**src/rtl/pipe_scoreboard.sv**
```systemverilog
// Hazard scoreboard for the in-order pipeline: tracks in-flight destinations, stalls on load-use,
// forwards operands per source port. Define SCOREBOARD_WB_BYPASS_EN to forward from writeback.

module pipe_scoreboard_port #(
    parameter int XLEN       = 32,
    parameter int DEPTH      = 3,
    parameter int LOAD_READY = 2
) (
    input  logic [DEPTH-1:0]           i_vld,
    input  logic [DEPTH-1:0]           i_ld,
    input  logic [DEPTH-1:0][4:0]      i_rd,
    input  logic [4:0]                 i_src,
    input  logic                       i_used,
    input  logic [DEPTH-1:0][XLEN-1:0] i_data,
    output logic                       o_hazard,
    output logic                       o_hit,
    output logic [XLEN-1:0]            o_data
);

`ifdef SCOREBOARD_WB_BYPASS_EN
    localparam logic WB_HAZ = 1'b0;
`else
    localparam logic WB_HAZ = 1'b1;
`endif

    logic            w_match;
    logic            w_haz;
    logic [XLEN-1:0] w_data;

    always_comb begin
        w_match = 1'b0;
        w_haz   = 1'b0;
        w_data  = '0;
        // Walk oldest to youngest so the youngest producer overwrites older matches.
        for (int i = DEPTH - 1; i >= 0; i--) begin
            if (i_used && (i_src != 5'd0) && i_vld[i] && (i_rd[i] == i_src)) begin
                w_match = 1'b1;
                w_haz   = (i_ld[i] && (i < LOAD_READY)) || (WB_HAZ && (i == DEPTH - 1));
                w_data  = i_data[i];
            end
        end
    end

    assign o_hazard = w_haz;
    assign o_hit    = w_match & ~w_haz;
    assign o_data   = o_hit ? w_data : '0;

endmodule

module pipe_scoreboard #(
    parameter int XLEN       = 32,
    parameter int DEPTH      = 3,
    parameter int NSRC       = 2,
    parameter int LOAD_READY = 2,
    parameter int CNTW       = 16
) (
    input  logic                   i_clk,
    input  logic                   i_rst_n,
    input  logic                   i_issue_valid,
    input  logic                   i_issue_we,
    input  logic                   i_issue_is_load,
    input  logic [4:0]             i_issue_rd,
    input  logic [NSRC*5-1:0]      i_src_addr,
    input  logic [NSRC-1:0]        i_src_used,
    input  logic                   i_flush,
    input  logic [DEPTH*XLEN-1:0]  i_stage_data,
    output logic                   o_stall,
    output logic [NSRC-1:0]        o_fwd_hit,
    output logic [NSRC*XLEN-1:0]   o_fwd_data,
    output logic [CNTW-1:0]        o_stall_cycles
);

    logic [DEPTH-1:0]           r_vld;
    logic [DEPTH-1:0]           r_ld;
    logic [DEPTH-1:0][4:0]      r_rd;
    logic [CNTW-1:0]            r_cnt;

    logic [DEPTH-1:0][XLEN-1:0] w_stage;
    logic [NSRC-1:0]            w_haz;
    logic                       w_stall;
    logic                       w_push;

    assign w_stage = i_stage_data;

    genvar k;
    generate
        for (k = 0; k < NSRC; k++) begin : g_port
            pipe_scoreboard_port #(
                .XLEN       (XLEN),
                .DEPTH      (DEPTH),
                .LOAD_READY (LOAD_READY)
            ) u_port (
                .i_vld    (r_vld),
                .i_ld     (r_ld),
                .i_rd     (r_rd),
                .i_src    (i_src_addr[5*k +: 5]),
                .i_used   (i_src_used[k]),
                .i_data   (w_stage),
                .o_hazard (w_haz[k]),
                .o_hit    (o_fwd_hit[k]),
                .o_data   (o_fwd_data[XLEN*k +: XLEN])
            );
        end
    endgenerate

    // Flush discards the issue anyway, so it overrides any hazard.
    assign w_stall = (|w_haz) & ~i_flush;
    assign w_push  = i_issue_valid & ~w_stall & ~i_flush;

    always_ff @(posedge i_clk or negedge i_rst_n) begin
        if (!i_rst_n) begin
            r_vld <= '0;
            r_ld  <= '0;
            r_rd  <= '0;
        end else begin
            for (int i = DEPTH - 1; i >= 1; i--) begin
                r_vld[i] <= r_vld[i-1];
                r_ld[i]  <= r_ld[i-1];
                r_rd[i]  <= r_rd[i-1];
            end
            r_vld[0] <= w_push & i_issue_we;
            r_ld[0]  <= w_push & i_issue_is_load;
            r_rd[0]  <= w_push ? i_issue_rd : 5'd0;
        end
    end

    always_ff @(posedge i_clk or negedge i_rst_n) begin
        if (!i_rst_n) begin
            r_cnt <= '0;
        end else if (w_stall && (r_cnt != {CNTW{1'b1}})) begin
            r_cnt <= r_cnt + 1'b1;
        end
    end

    assign o_stall        = w_stall;
    assign o_stall_cycles = r_cnt;

endmodule
```
**config.mk**
```make
export PLATFORM = ihp-sg13g2
export DESIGN_NAME = pipe_scoreboard
export DESIGN_NICKNAME = d
export VERILOG_FILES = /design/src/rtl/pipe_scoreboard.sv
export SDC_FILE = /design/constraint.sdc
export NUM_CORES = 1
export LEC_CHECK = 0
export ABC_AREA = 1
export BUFFER_PORTS_ARGS = -buffer_cell sg13g2_buf_2
export CORE_MARGIN = 18
export CORE_UTILIZATION = 34
export CTS_CLUSTER_DIAMETER = 40
export DETAILED_ROUTE_END_ITERATION = 8
export PLACE_DENSITY_LB_ADDON = 0.25
export RECOVER_POWER = 50
export SLEW_MARGIN = 20
export SYNTH_ARGS = -nofsm -noshare
export SYNTH_HDL_FRONTEND = slang
export SYNTH_SLANG_ARGS = --single-unit
```
**constraint.sdc**
```tcl
create_clock -name i_clk -period 3.3 [get_ports i_clk]
set_input_delay 0.66 -clock i_clk [delete_from_list [all_inputs] [get_ports i_clk]]
set_output_delay 0.66 -clock i_clk [all_outputs]
set_load 0.02 [all_outputs]
```
# After elaboration in Yosys (flattened, before gate mapping)
# Cells that the tools add are included.
[op_classes] n_addsub=1 eq_ne=7 n_reduce_logical=18 mux=19 n_bitwise=11
[op_table] op="$mux W32" n=8
[op_table] op="$eq A5 B5 Y1" n=6
[op_table] op="$add A16 B1 Y16 const B" n=1
[op_table] op="$ne A16 B16 Y1 const B" n=1
[op_table] op="$logic_and A1 B1 Y1" n=15
[op_table] op="$mux W1" n=10
[op_table] op="$reduce_bool A5 Y1" n=2
[op_table] op="$and A1 B1 Y1" n=7
[op_table] op="$mux W5" n=1
[op_table] op="$not A1 Y1" n=4
[op_table] op="$reduce_or A2 Y1" n=1
[word_totals] register_bits=36 output_inout_bits=83 inputBits=119 elab_cells=62

# Logic depth before layout (Yosys ltp)
# Gate-level depths: netlist (run 1).
[depth] ltp_word=13 mapped_depth=14 mapped_depth_nobuf=14

# Modules after synthesis
# A second synthesis (run 1) with hierarchy kept.
[unflattened] hier_cells=608 hier_area_um2=6885.6
[modules_own_cells] mod="pipe_scoreboard_port" seq_area_each_um2=0.0 area_each_um2=2061.2 cells_per_inst=234 instances=2
[modules_own_cells] mod="pipe_scoreboard" seq_area_each_um2=1812.6 area_each_um2=2763.3 cells_per_inst=140 instances=1

# Worst setup path after synthesis (run 1)
# No wires, ideal clock.
[synth_timing] path_kind="in2out" from="in i_src_addr[7]" to="out o_fwd_data[40]" stages=8 t_required_ns=2.640 path_buffers=1 path_slack_ns=0.844 arrival_time_ns=1.796 cell_sequence="xnor2_1 nand3_1 nor2_1 nand2_2 nor2_1 buf_1 nand2_1 a221oi_1"
[synth_between] elab_chain_cells=10 elab_cells_between_ends=22 cone_classes="eq/ne: 3; mux: 9; bitwise: 2; reduce/logical: 8"
[synth_lines] item="start: declaration" line_no="63" source="input logic [NSRC*5-1:0] i_src_addr,"
[synth_lines] item="$reduce_bool A5 Y1" line_no="36" source="if (i_used && (i_src != 5'd0) && i_vld[i] && (i_rd[i] == i_src)) begin"
[synth_lines] item="$logic_and A1 B1 Y1 (3 in series)" line_no="36"
[synth_lines] item="$mux W1 (3 in series)" line_no="36"
[synth_lines] item="$not A1 Y1" line_no="45" source="assign o_hit = w_match & ~w_haz;"
[synth_lines] item="$and A1 B1 Y1" line_no="45"
[synth_lines] item="$mux W32 (*)" line_no="46" source="assign o_data = o_hit ? w_data : '0;"
[synth_lines] item="end: declaration" line_no="69" source="output logic [NSRC*XLEN-1:0] o_fwd_data,"
# Every way passes the cells marked *; elsewhere a longest branch is shown, timed or not.

# Worst setup path in the final report (run 1)
[layout_timing] from="in i_src_addr[9]" to="out o_fwd_data[34]"
# Same word-level chain as after synthesis.

==> reports/summary.txt, run 1 <==
status - finished, final reports clean
Clock Latency Late Sink - 0.22 ns
routability congestion estimate - 0.520
number of post-CTS setup repair buffers - 0
Worst Hold Class - reg2reg
Routed Antenna Nets - 0
TritonCTS Buffers - 9
count of final setup violators - 0
max-fanout violation count - 0
CP required - 2.64 ns
NumNets Final - 883
# clock sinks - 36
largest net degree at the start of global routing - 9
critical path peak fanout - 8
Rows - 35
Iter 0 DRT Violations - 295
crit start category - primary input
Die Y - 173 um
post-cts resize count - 0
GRT Residual Overflow - 0
WS Path Type - in2out
Clock Tree Buf Depth - 2
root buffer cell - buf_4
H-tree Lvls - 3
Main synth FF type - dfrbpq_1
Non-Filler Instances - 766
biggest area consumer among synthesized cells - dfrbpq_1
Setup TNS - 0 ns
Hold Fails Final Rpt - 0
Critical Path AT - 2.31 ns
Power, Total - 0.958 mW
DR WL Metal4 - 925 um
Setup WS pre-CTS - 0.397 ns
minimum clock period - 2.97 ns
Worst-path clk slew - 0.04 ns
core area - 18000 um2
vias in the first global route - 4672
first-pass GRT wire length - 32600 um
share of the yosys chip area belonging to registers - 27.8%
most common cell in the netlist - nand2_1
hold_buf cts - 0
yosys warns - 1
Critical Path Sink Type - primary output
WL Metal2 - 10900 um
ant diodes - 0
Pre-antenna DRT Iters - 4
Post-Place Cells - 753
initial core utilization - 35.2%
initial antenna violation count - 0
final worst slack - 0.334 ns
Mapped Cells - 536
net count after synthesis - 655
vias per cell - 6.09
Layout area overhead - 31.9%
TritonCTS clock tree - built
all-layer global routing usage - 9.61%
RSZ-0062 raised after global routing - false
HPWL after DPL - 19000 um
Synth cell types - 24
post-DR wirelength/cell - 29.2 um
Post-Syn Area - 6340 um2
Max Slew Vio Count - 0
Routed WL - 22400 um
Power per Cell Area - 114 nW/um2
syn avg cell area - 11.8 um2
via count - 4668
Least-Margin Pin Slew - 0.358 ns
Placed Area - 8250 um2
Slew HR - 85.7%
Worst VDD drop - 2.40 mV
max-cap violations - 0
share of cells above drive strength 1 - 28.7%
synth cell count leaders - 136 x nand2_1, 62 x a21oi_1, 40 x a221oi_1, 36 x dfrbpq_1, 35 x buf_1
leak pwr - 630 nW
flops & latches, synth - 36
PortBufs - 201
width of the die - 173 um
Max Fclk - 337 MHz
synth top area cells - dfrbpq_1 28%, nand2_1 16%, a221oi_1 9.2%
crit share post-route - 89.9%
Clock Skews - 0.00709 ns
Synth top area share - 27.8%
DRC viols - 0
io pins - 202
Well Taps - 0
# fillers - 1193
Die Area - 29800 um2
Metal3 Wirelength - 10600 um
fin area - 8370 um2
-- worst max-delay path: stages --
cell	delay (ns)
buf_1	0.11
xor2_1	0.12
nor3_1	0.20
and2_1	0.24
buf_2	0.17
buf_1	0.18
buf_1	0.20
a21oi_1	0.11
a221oi_1	0.17
buf_2	0.15
-- cell families after synthesis --
group | synth area share, %
compound gates | 22.5
flops | 27.8
buf+inv | 7.70
xor+xnor | 6.87
simple gates | 35.2
-- sequential cells by signal, indices dropped and copies added, names as in the netlist --
name	count
r_vld	3
r_ld	2
r_rd	15
o_stall_cycles	16
-- worst paths after layout --
path                                    from                  to  slack, ns  cells past startpoint
setup / recovery               i_src_addr[9]      o_fwd_data[34]       0.33                     10
hold / removal                      r_vld[1]            r_vld[2]       0.22                      0
setup reg to reg           o_stall_cycles[0]  o_stall_cycles[12]       0.85                     11
hold reg to reg                     r_vld[1]            r_vld[2]       0.22                      0
max in group asynchronous            i_rst_n  o_stall_cycles[14]       2.06                      3
min in group asynchronous            i_rst_n   o_stall_cycles[4]       0.73                      1
-- metal layers --
metal / vias up / part of all wire, % / GRT usage [%]
Metal5: - / 0.018 / 0
Metal4: 2 / 4.1 / 0.0611
Metal3: 169 / 47 / 15.7
Metal2: 2167 / 48 / 23.6
Metal1: 2330 / - / -
-- layout make-up --
class	instances	area, um2	area share [%]
multi-input combinational	429	4090	48.8
sequential	36	1760	21.1
inverter	33	180	2.15
clock buffer	9	131	1.56
timing repair buffer	255	2180	26.1
clock inverter	4	21.8	0.260
-- where the power goes --
group | internal, mW | switching, mW
clock | 0.103 | 0.101
combinational | 0.0694 | 0.0675
sequential | 0.605 | 0.0111
-- metrics by stage --
step           hold slack (ns)  util [%]
4_1_cts                  0.225      46.6
3_5_place_dp             0.220      45.8
6_report                 0.222      46.4
3_3_place_gp             0.221      45.8
2_1_floorplan            0.203         -
5_1_grt                  0.234      46.4
-- cell usage in the layout, fill, tap and decap left out --
cell type | Yosys | layout
a21oi_1 | 62 | 62
a21oi_2 | 1 | 1
a221oi_1 | 40 | 40
a22oi_1 | 17 | 17
and2_1 | 1 | 1
buf_1 | 35 | 71
buf_2 | 0 | 184
buf_4 | 2 | 9
dfrbpq_1 | 36 | 36
inv_1 | 32 | 37
nand2_1 | 136 | 137
nand2_2 | 23 | 22
nand2b_1 | 10 | 10
nand3_1 | 26 | 26
nand3b_1 | 1 | 1
nand4_1 | 4 | 4
nor2_1 | 30 | 30
nor2b_1 | 20 | 20
nor3_1 | 15 | 15
nor3_2 | 4 | 4
o21ai_1 | 9 | 9
xnor2_1 | 16 | 16
xor2_1 | 14 | 14
(Power assumes the default switching activity.)
==> run 2, diff against run 1 <==
--- a/config.mk
+++ b/config.mk
@@ -6,7 +6,7 @@
 export NUM_CORES = 1
 export LEC_CHECK = 0
 export ABC_AREA = 1
-export BUFFER_PORTS_ARGS = -buffer_cell sg13g2_buf_2
+export BUFFER_PORTS_ARGS = -buffer_cell sg13g2_buf_4
 export CORE_MARGIN = 18
 export CORE_UTILIZATION = 34
 export CTS_CLUSTER_DIAMETER = 40
==> run 2 against run 1 <==
  * Clock skew rose by 0.0017 ns
  * Routed wire length about the same
  * Core utilization up 5.6 points
  * Combinational power rose by 21%
  * Design area grew 12%
  * Count of clock-buffer cells in the layout unchanged
  * Critical path type unchanged
  * Highest routed layer unchanged
==> reports/summary.txt, run 2 (synthesis results as in run 1) <==
Post-Place Cells - 754 (+0.13%)
ant diodes - 0 (unchanged)
Logic pwr share - 16.9% (+2.6 points)
PortBufs - 201 (unchanged)
final worst slack - 0.363 ns (+0.0294 ns)
Die Area - 29800 um2 (unchanged)
Well Taps - 0 (unchanged)
crit-path max cell delay - 0.26 ns (+0.02 ns)
Setup WS pre-CTS - 0.500 ns (+0.103 ns)
sequential fraction of design power - 62.4% (-1.9 points)
critical path peak fanout - 8 (unchanged)
Hold Startpoint - r_vld[1]
Setup TNS - 0 ns (unchanged)
Critical Path AT - 2.28 ns (-0.03 ns)
capture point of the critical path - o_fwd_data[61]
routability congestion estimate - 0.517 (-0.60%)
# fillers - 1090 (-8.6%)
DRC viols - 0 (unchanged)
commonest cells after routing, fill and taps aside - 192 x buf_4, 137 x nand2_1, 71 x buf_1
crit start category - primary input
minimum clock period - 2.94 ns (-0.0294 ns)
Iter 0 DRT Violations - 320 (+8.5%)
leak pwr - 602 nW (-4.5%)
count of final setup violators - 0 (unchanged)
WS Path Type - in2out
width of the die - 173 um (unchanged)
Pre-antenna DRT Iters - 4 (unchanged)
first-pass GRT wire length - 33600 um (+3.1%)
Worst VDD drop - 4.03 mV (+68%)
Buf/Inv on CP - 4 (-1)
initial core utilization - 35.2% (unchanged)
io pins - 202 (unchanged)
vias in the first global route - 4718 (+0.98%)
Non-Filler Instances - 767 (+0.13%)
status - finished, final reports clean
H-tree Lvls - 3 (unchanged)
Layout area overhead - 47.8%
all-layer global routing usage - 9.91% (+0.30 points)
initial antenna violation count - 0 (unchanged)
RSZ-0062 raised after global routing - false
FF-to-FF End - o_stall_cycles[9]
max-fanout violation count - 0 (unchanged)
Clock power frac - 20.7% (-0.7 points)
Routed WL - 22400 um (about the same)
Hold Fails Final Rpt - 0 (unchanged)
Clock Latency Late Sink - 0.22 ns (about the same)
depth of the most critical reg-to-reg path - 11 (unchanged)
worst-path cell chain - buf_1 > xnor2_1 > nand3_1 > nor2_1 > nand2_1 > nor2_1 > buf_1 > buf_1 > nand2_1 > a22oi_1 > buf_4
Max Fclk - 340 MHz (+1.0%)
Die Y - 173 um (unchanged)
most common cell after layout, fill and taps aside - buf_4
Worst-path clk slew - 0.04 ns (about the same)
Critical Path Sink Type - primary output
number of post-CTS setup repair buffers - 0 (unchanged)
Pint - 0.807 mW (+3.8%)
via count - 4643 (-0.54%)
Slew HR - 86.0% (+0.26 points)
GRT Residual Overflow - 0 (unchanged)
Worst Hold Class - reg2reg
TritonCTS Buffers - 9 (unchanged)
root buffer cell - buf_4
Rows - 35 (unchanged)
Placed Area - 9360 um2 (+13%)
Clock Tree Buf Depth - 2 (unchanged)
final core utilization - 52.0% (+5.6 points)
Power, Total - 0.986 mW (+2.9%)
Routed Antenna Nets - 0 (unchanged)
max-cap violations - 0 (unchanged)
WHS - 0.223 ns (+0.000537 ns)
Least-Margin Pin Slew - 0.352 ns (-0.00644 ns)
hold_buf cts - 0 (unchanged)
CP required - 2.64 ns (about the same)
TritonCTS clock tree - built
crit share post-route - 89.0% (-0.89 points)
Clock Skews - 0.00877 ns (+0.00168 ns)
post-DR wirelength/cell - 29.2 um (about the same)
vias per cell - 6.05 (-0.67%)
HPWL after DPL - 19300 um (+1.6%)
post-cts resize count - 0 (unchanged)
Max Slew Vio Count - 0 (unchanged)
Switching Fraction - 18.0% (-0.75 points)
max reg flops - 16 (unchanged)
net switching power - 0.178 mW (-1.2%)
share of cells above drive strength 1 - 28.9% (+0.22 points)
Power per Cell Area - 105 nW/um2 (-8.2%)
largest net degree at the start of global routing - 9 (unchanged)
Worst R2R Start - o_stall_cycles[0]
NumNets Final - 884 (+0.11%)
slowest CP cell - nor2_1
crit path launch - i_src_addr[7]
# clock sinks - 36 (unchanged)
fin area - 9370 um2 (+12%)
Worst path depth - 11 (+1)
Largest delay share family, worst path - simple AND/OR/NAND/NOR gates
core area - 18000 um2 (unchanged)
register-to-register setup slack - 0.92 ns (+0.07 ns)
cell repeated most along the worst path - buf_1
[run 2: changes by cell type in the layout (fill, tap and decap cells not counted)]
cell / before / now
inv_1: 37 / 36
buf_4: 9 / 192
inv_2: 0 / 1
buf_2: 184 / 2
[run 2: area by class of cell]
| cell class | instances | area [um2] | area share (%) |
|---|---|---|---|
| clock buffers | 9 | 131 | 1.39 |
| clock inverters | 4 | 21.8 | 0.232 |
| inverters | 33 | 181 | 1.94 |
| multi-input cells | 429 | 4090 | 43.6 |
| flip-flops and latches | 36 | 1760 | 18.8 |
| repair buffers | 256 | 3190 | 34.0 |
[run 2: worst register-to-register path, stage delays in order (launching register included)]
cell      delay [ns]
dfrbpq_1        0.25
nand2_2         0.10
nor3_2          0.17
nand4_1         0.26
nor3_2          0.18
nand3_1         0.22
nor3_2          0.20
nand3_1         0.31
nand2_2         0.21
buf_1           0.24
nand2_1         0.09
nand2_1         0.04
[run 2: worst min-delay path by stage]
stage,depth (start not counted),slack [ns],end
after global routing,0,0.24,r_vld[2]
after CTS,0,0.23,r_vld[2]
after floorplan,0,0.20,r_rd[8]
after detailed placement,0,0.22,r_vld[2]
final,0,0.22,r_vld[2]
after global placement,0,0.21,r_vld[2]
[run 2: metal layers]
metal   vias to the layer above  wire, um  GRT usage (%)
Metal1                     2325         -              -
Metal2                     2156     10800           24.0
Metal3                      158     10800           16.4
Metal4                        4       777              0
Metal5                        -        10              0
[run 2: power groups by stage]
stage	sequential, mW	combinational, mW	clock (mW)
after floorplan	0.622	0.0513	0
after global placement	0.622	0.165	0
after detailed placement	0.622	0.168	0
after CTS	0.616	0.169	0.210
after global routing	0.616	0.178	0.229
final	0.615	0.166	0.204
==> run 3, diff against run 2 <==
--- a/config.mk
+++ b/config.mk
@@ -11,7 +11,7 @@
 export CORE_UTILIZATION = 34
 export CTS_CLUSTER_DIAMETER = 40
 export DETAILED_ROUTE_END_ITERATION = 8
-export PLACE_DENSITY_LB_ADDON = 0.25
+export PLACE_DENSITY = 0.66
 export RECOVER_POWER = 50
 export SLEW_MARGIN = 20
 export SYNTH_ARGS = -nofsm -noshare
==> run 3 against run 2 <==
  * Cell count grew 0.13%
  * Clock skew down 0.0015 ns
  * Non-clock buffer count increased by 1
  * Die area did not move
  * Sequential power is essentially flat
==> reports/summary.txt, run 3 (synthesis results as in run 1) <==
WHS - 0.223 ns (+0.000321 ns)
hold_buf cts - 0 (unchanged)
via count - 4555 (-1.9%)
crit start category - primary input
all-layer global routing usage - 10.0% (+0.098 points)
Worst-path clk slew - 0.04 ns (about the same)
H-tree Lvls - 3 (unchanged)
GRT Residual Overflow - 0 (unchanged)
share of cells above drive strength 1 - 28.6% (-0.30 points)
Max Slew Vio Count - 0 (unchanged)
routability congestion estimate - 0.521 (+0.85%)
Worst Hold Class - reg2reg
count of final setup violators - 0 (unchanged)
Die Area - 29800 um2 (unchanged)
leak pwr - 594 nW (-1.3%)
vias in the first global route - 4719 (+0.021%)
DRC viols - 0 (unchanged)
# fillers - 1115 (+2.3%)
Routed WL - 22700 um (+1.2%)
post-DR wirelength/cell - 29.5 um (+1.1%)
Clock Tree Buf Depth - 2 (unchanged)
Routed Antenna Nets - 0 (unchanged)
Slew HR - 84.5% (-1.5 points)
width of the die - 173 um (unchanged)
TritonCTS clock tree - built
initial antenna violation count - 0 (unchanged)
Clock Skews - 0.00723 ns (-0.00154 ns)
Clock Latency Late Sink - 0.22 ns (about the same)
Critical Path AT - 2.26 ns (-0.02 ns)
slowest CP cell - buf_1
Die Y - 173 um (unchanged)
crit-path max cell delay - 0.22 ns (-0.04 ns)
max-fanout violation count - 0 (unchanged)
Rows - 35 (unchanged)
Setup TNS - 0 ns (unchanged)
io pins - 202 (unchanged)
Iter 0 DRT Violations - 321 (+0.31%)
Worst VDD drop - 9.68 mV (+140%)
Power per Cell Area - 105 nW/um2 (+0.20%)
Pre-antenna DRT Iters - 4 (unchanged)
NumNets Final - 885 (+0.11%)
critical path peak fanout - 8 (unchanged)
root buffer cell - buf_4
minimum clock period - 2.92 ns (-0.0163 ns)
Layout area overhead - 48.0%
first-pass GRT wire length - 33700 um (+0.54%)
largest net degree at the start of global routing - 9 (unchanged)
crit share post-route - 88.5% (-0.49 points)
Well Taps - 0 (unchanged)
core area - 18000 um2 (unchanged)
# clock sinks - 36 (unchanged)
status - finished, final reports clean
TritonCTS Buffers - 9 (unchanged)
number of post-CTS setup repair buffers - 0 (unchanged)
HPWL after DPL - 19700 um (+1.8%)
WS Path Type - in2out
vias per cell - 5.93 (-2.0%)
Least-Margin Pin Slew - 0.388 ns (+0.0367 ns)
Max Fclk - 342 MHz (+0.56%)
Critical Path Sink Type - primary output
PortBufs - 201 (unchanged)
Hold Fails Final Rpt - 0 (unchanged)
ant diodes - 0 (unchanged)
initial core utilization - 35.2% (unchanged)
max-cap violations - 0 (unchanged)
commonest cells after routing, fill and taps aside - 193 x buf_4, 138 x nand2_1, 71 x buf_1
worst-path cell chain - buf_4 > nor3_1 > nand2_1 > nand2_1 > nor2_1 > nand2_1 > buf_1 > buf_1 > buf_1 > a21oi_1 > a221oi_1 > buf_4
max reg flops - 16 (unchanged)
post-cts resize count - 0 (unchanged)
most common cell after layout, fill and taps aside - buf_4
RSZ-0062 raised after global routing - false
CP required - 2.64 ns (about the same)
-- run 3: area by class of cell --
type | count | area, um2 | share of cell area (%)
inverter | 33 | 180 | 1.91
clock buffer | 9 | 131 | 1.39
timing repair buffer | 257 | 3210 | 34.2
clock inverter | 4 | 21.8 | 0.232
sequential | 36 | 1760 | 18.8
multi-input combinational | 429 | 4080 | 43.5
-- run 3: layer usage --
layer	wire, um	track usage, %
Metal3	11000	16.3
Metal5	0	0
Metal4	729	0.0611
Metal2	10900	24.5
-- run 3: critical path: cells and delay by family --
family	cells	cell delay, ns
buffers and inverters	5	0.85
AND/OR/NAND/NOR	5	0.43
AO/OA/AOI/OAI	2	0.31
-- run 3: path summary, 6_finish.rpt --
| check | depth (start not counted) | slack (ns) | start | endpoint |
|---|---|---|---|---|
| min in group asynchronous | 2 | 0.97 | i_rst_n | o_stall_cycles[12] |
| hold reg to reg | 0 | 0.22 | r_vld[0] | r_vld[1] |
| setup reg to reg | 11 | 0.91 | o_stall_cycles[0] | o_stall_cycles[9] |
| max in group asynchronous | 4 | 1.82 | i_rst_n | r_rd[6] |
| setup / recovery | 12 | 0.38 | i_src_addr[1] | o_fwd_data[21] |
| hold / removal | 0 | 0.22 | r_vld[0] | r_vld[1] |
-- run 3: per-stage QoR --
stage,power (mW),instance area (um2),instances,setup slack (ns),utilization (%)
2_1_floorplan,0.673,6340,536,0.844,-
3_3_place_gp,0.789,9360,755,0.498,51.9
3_5_place_dp,0.793,9360,755,0.411,51.9
4_1_cts,1.00,9510,768,0.411,52.7
5_1_grt,1.03,9390,768,0.174,52.1
6_report,0.989,9390,768,0.379,52.1
-- run 3: where the power goes --
part | switching [mW] | total, mW | internal [mW]
Clock | 0.102 | 0.206 | 0.103
Combinational | 0.0685 | 0.169 | 0.100
Sequential | 0.0103 | 0.615 | 0.605
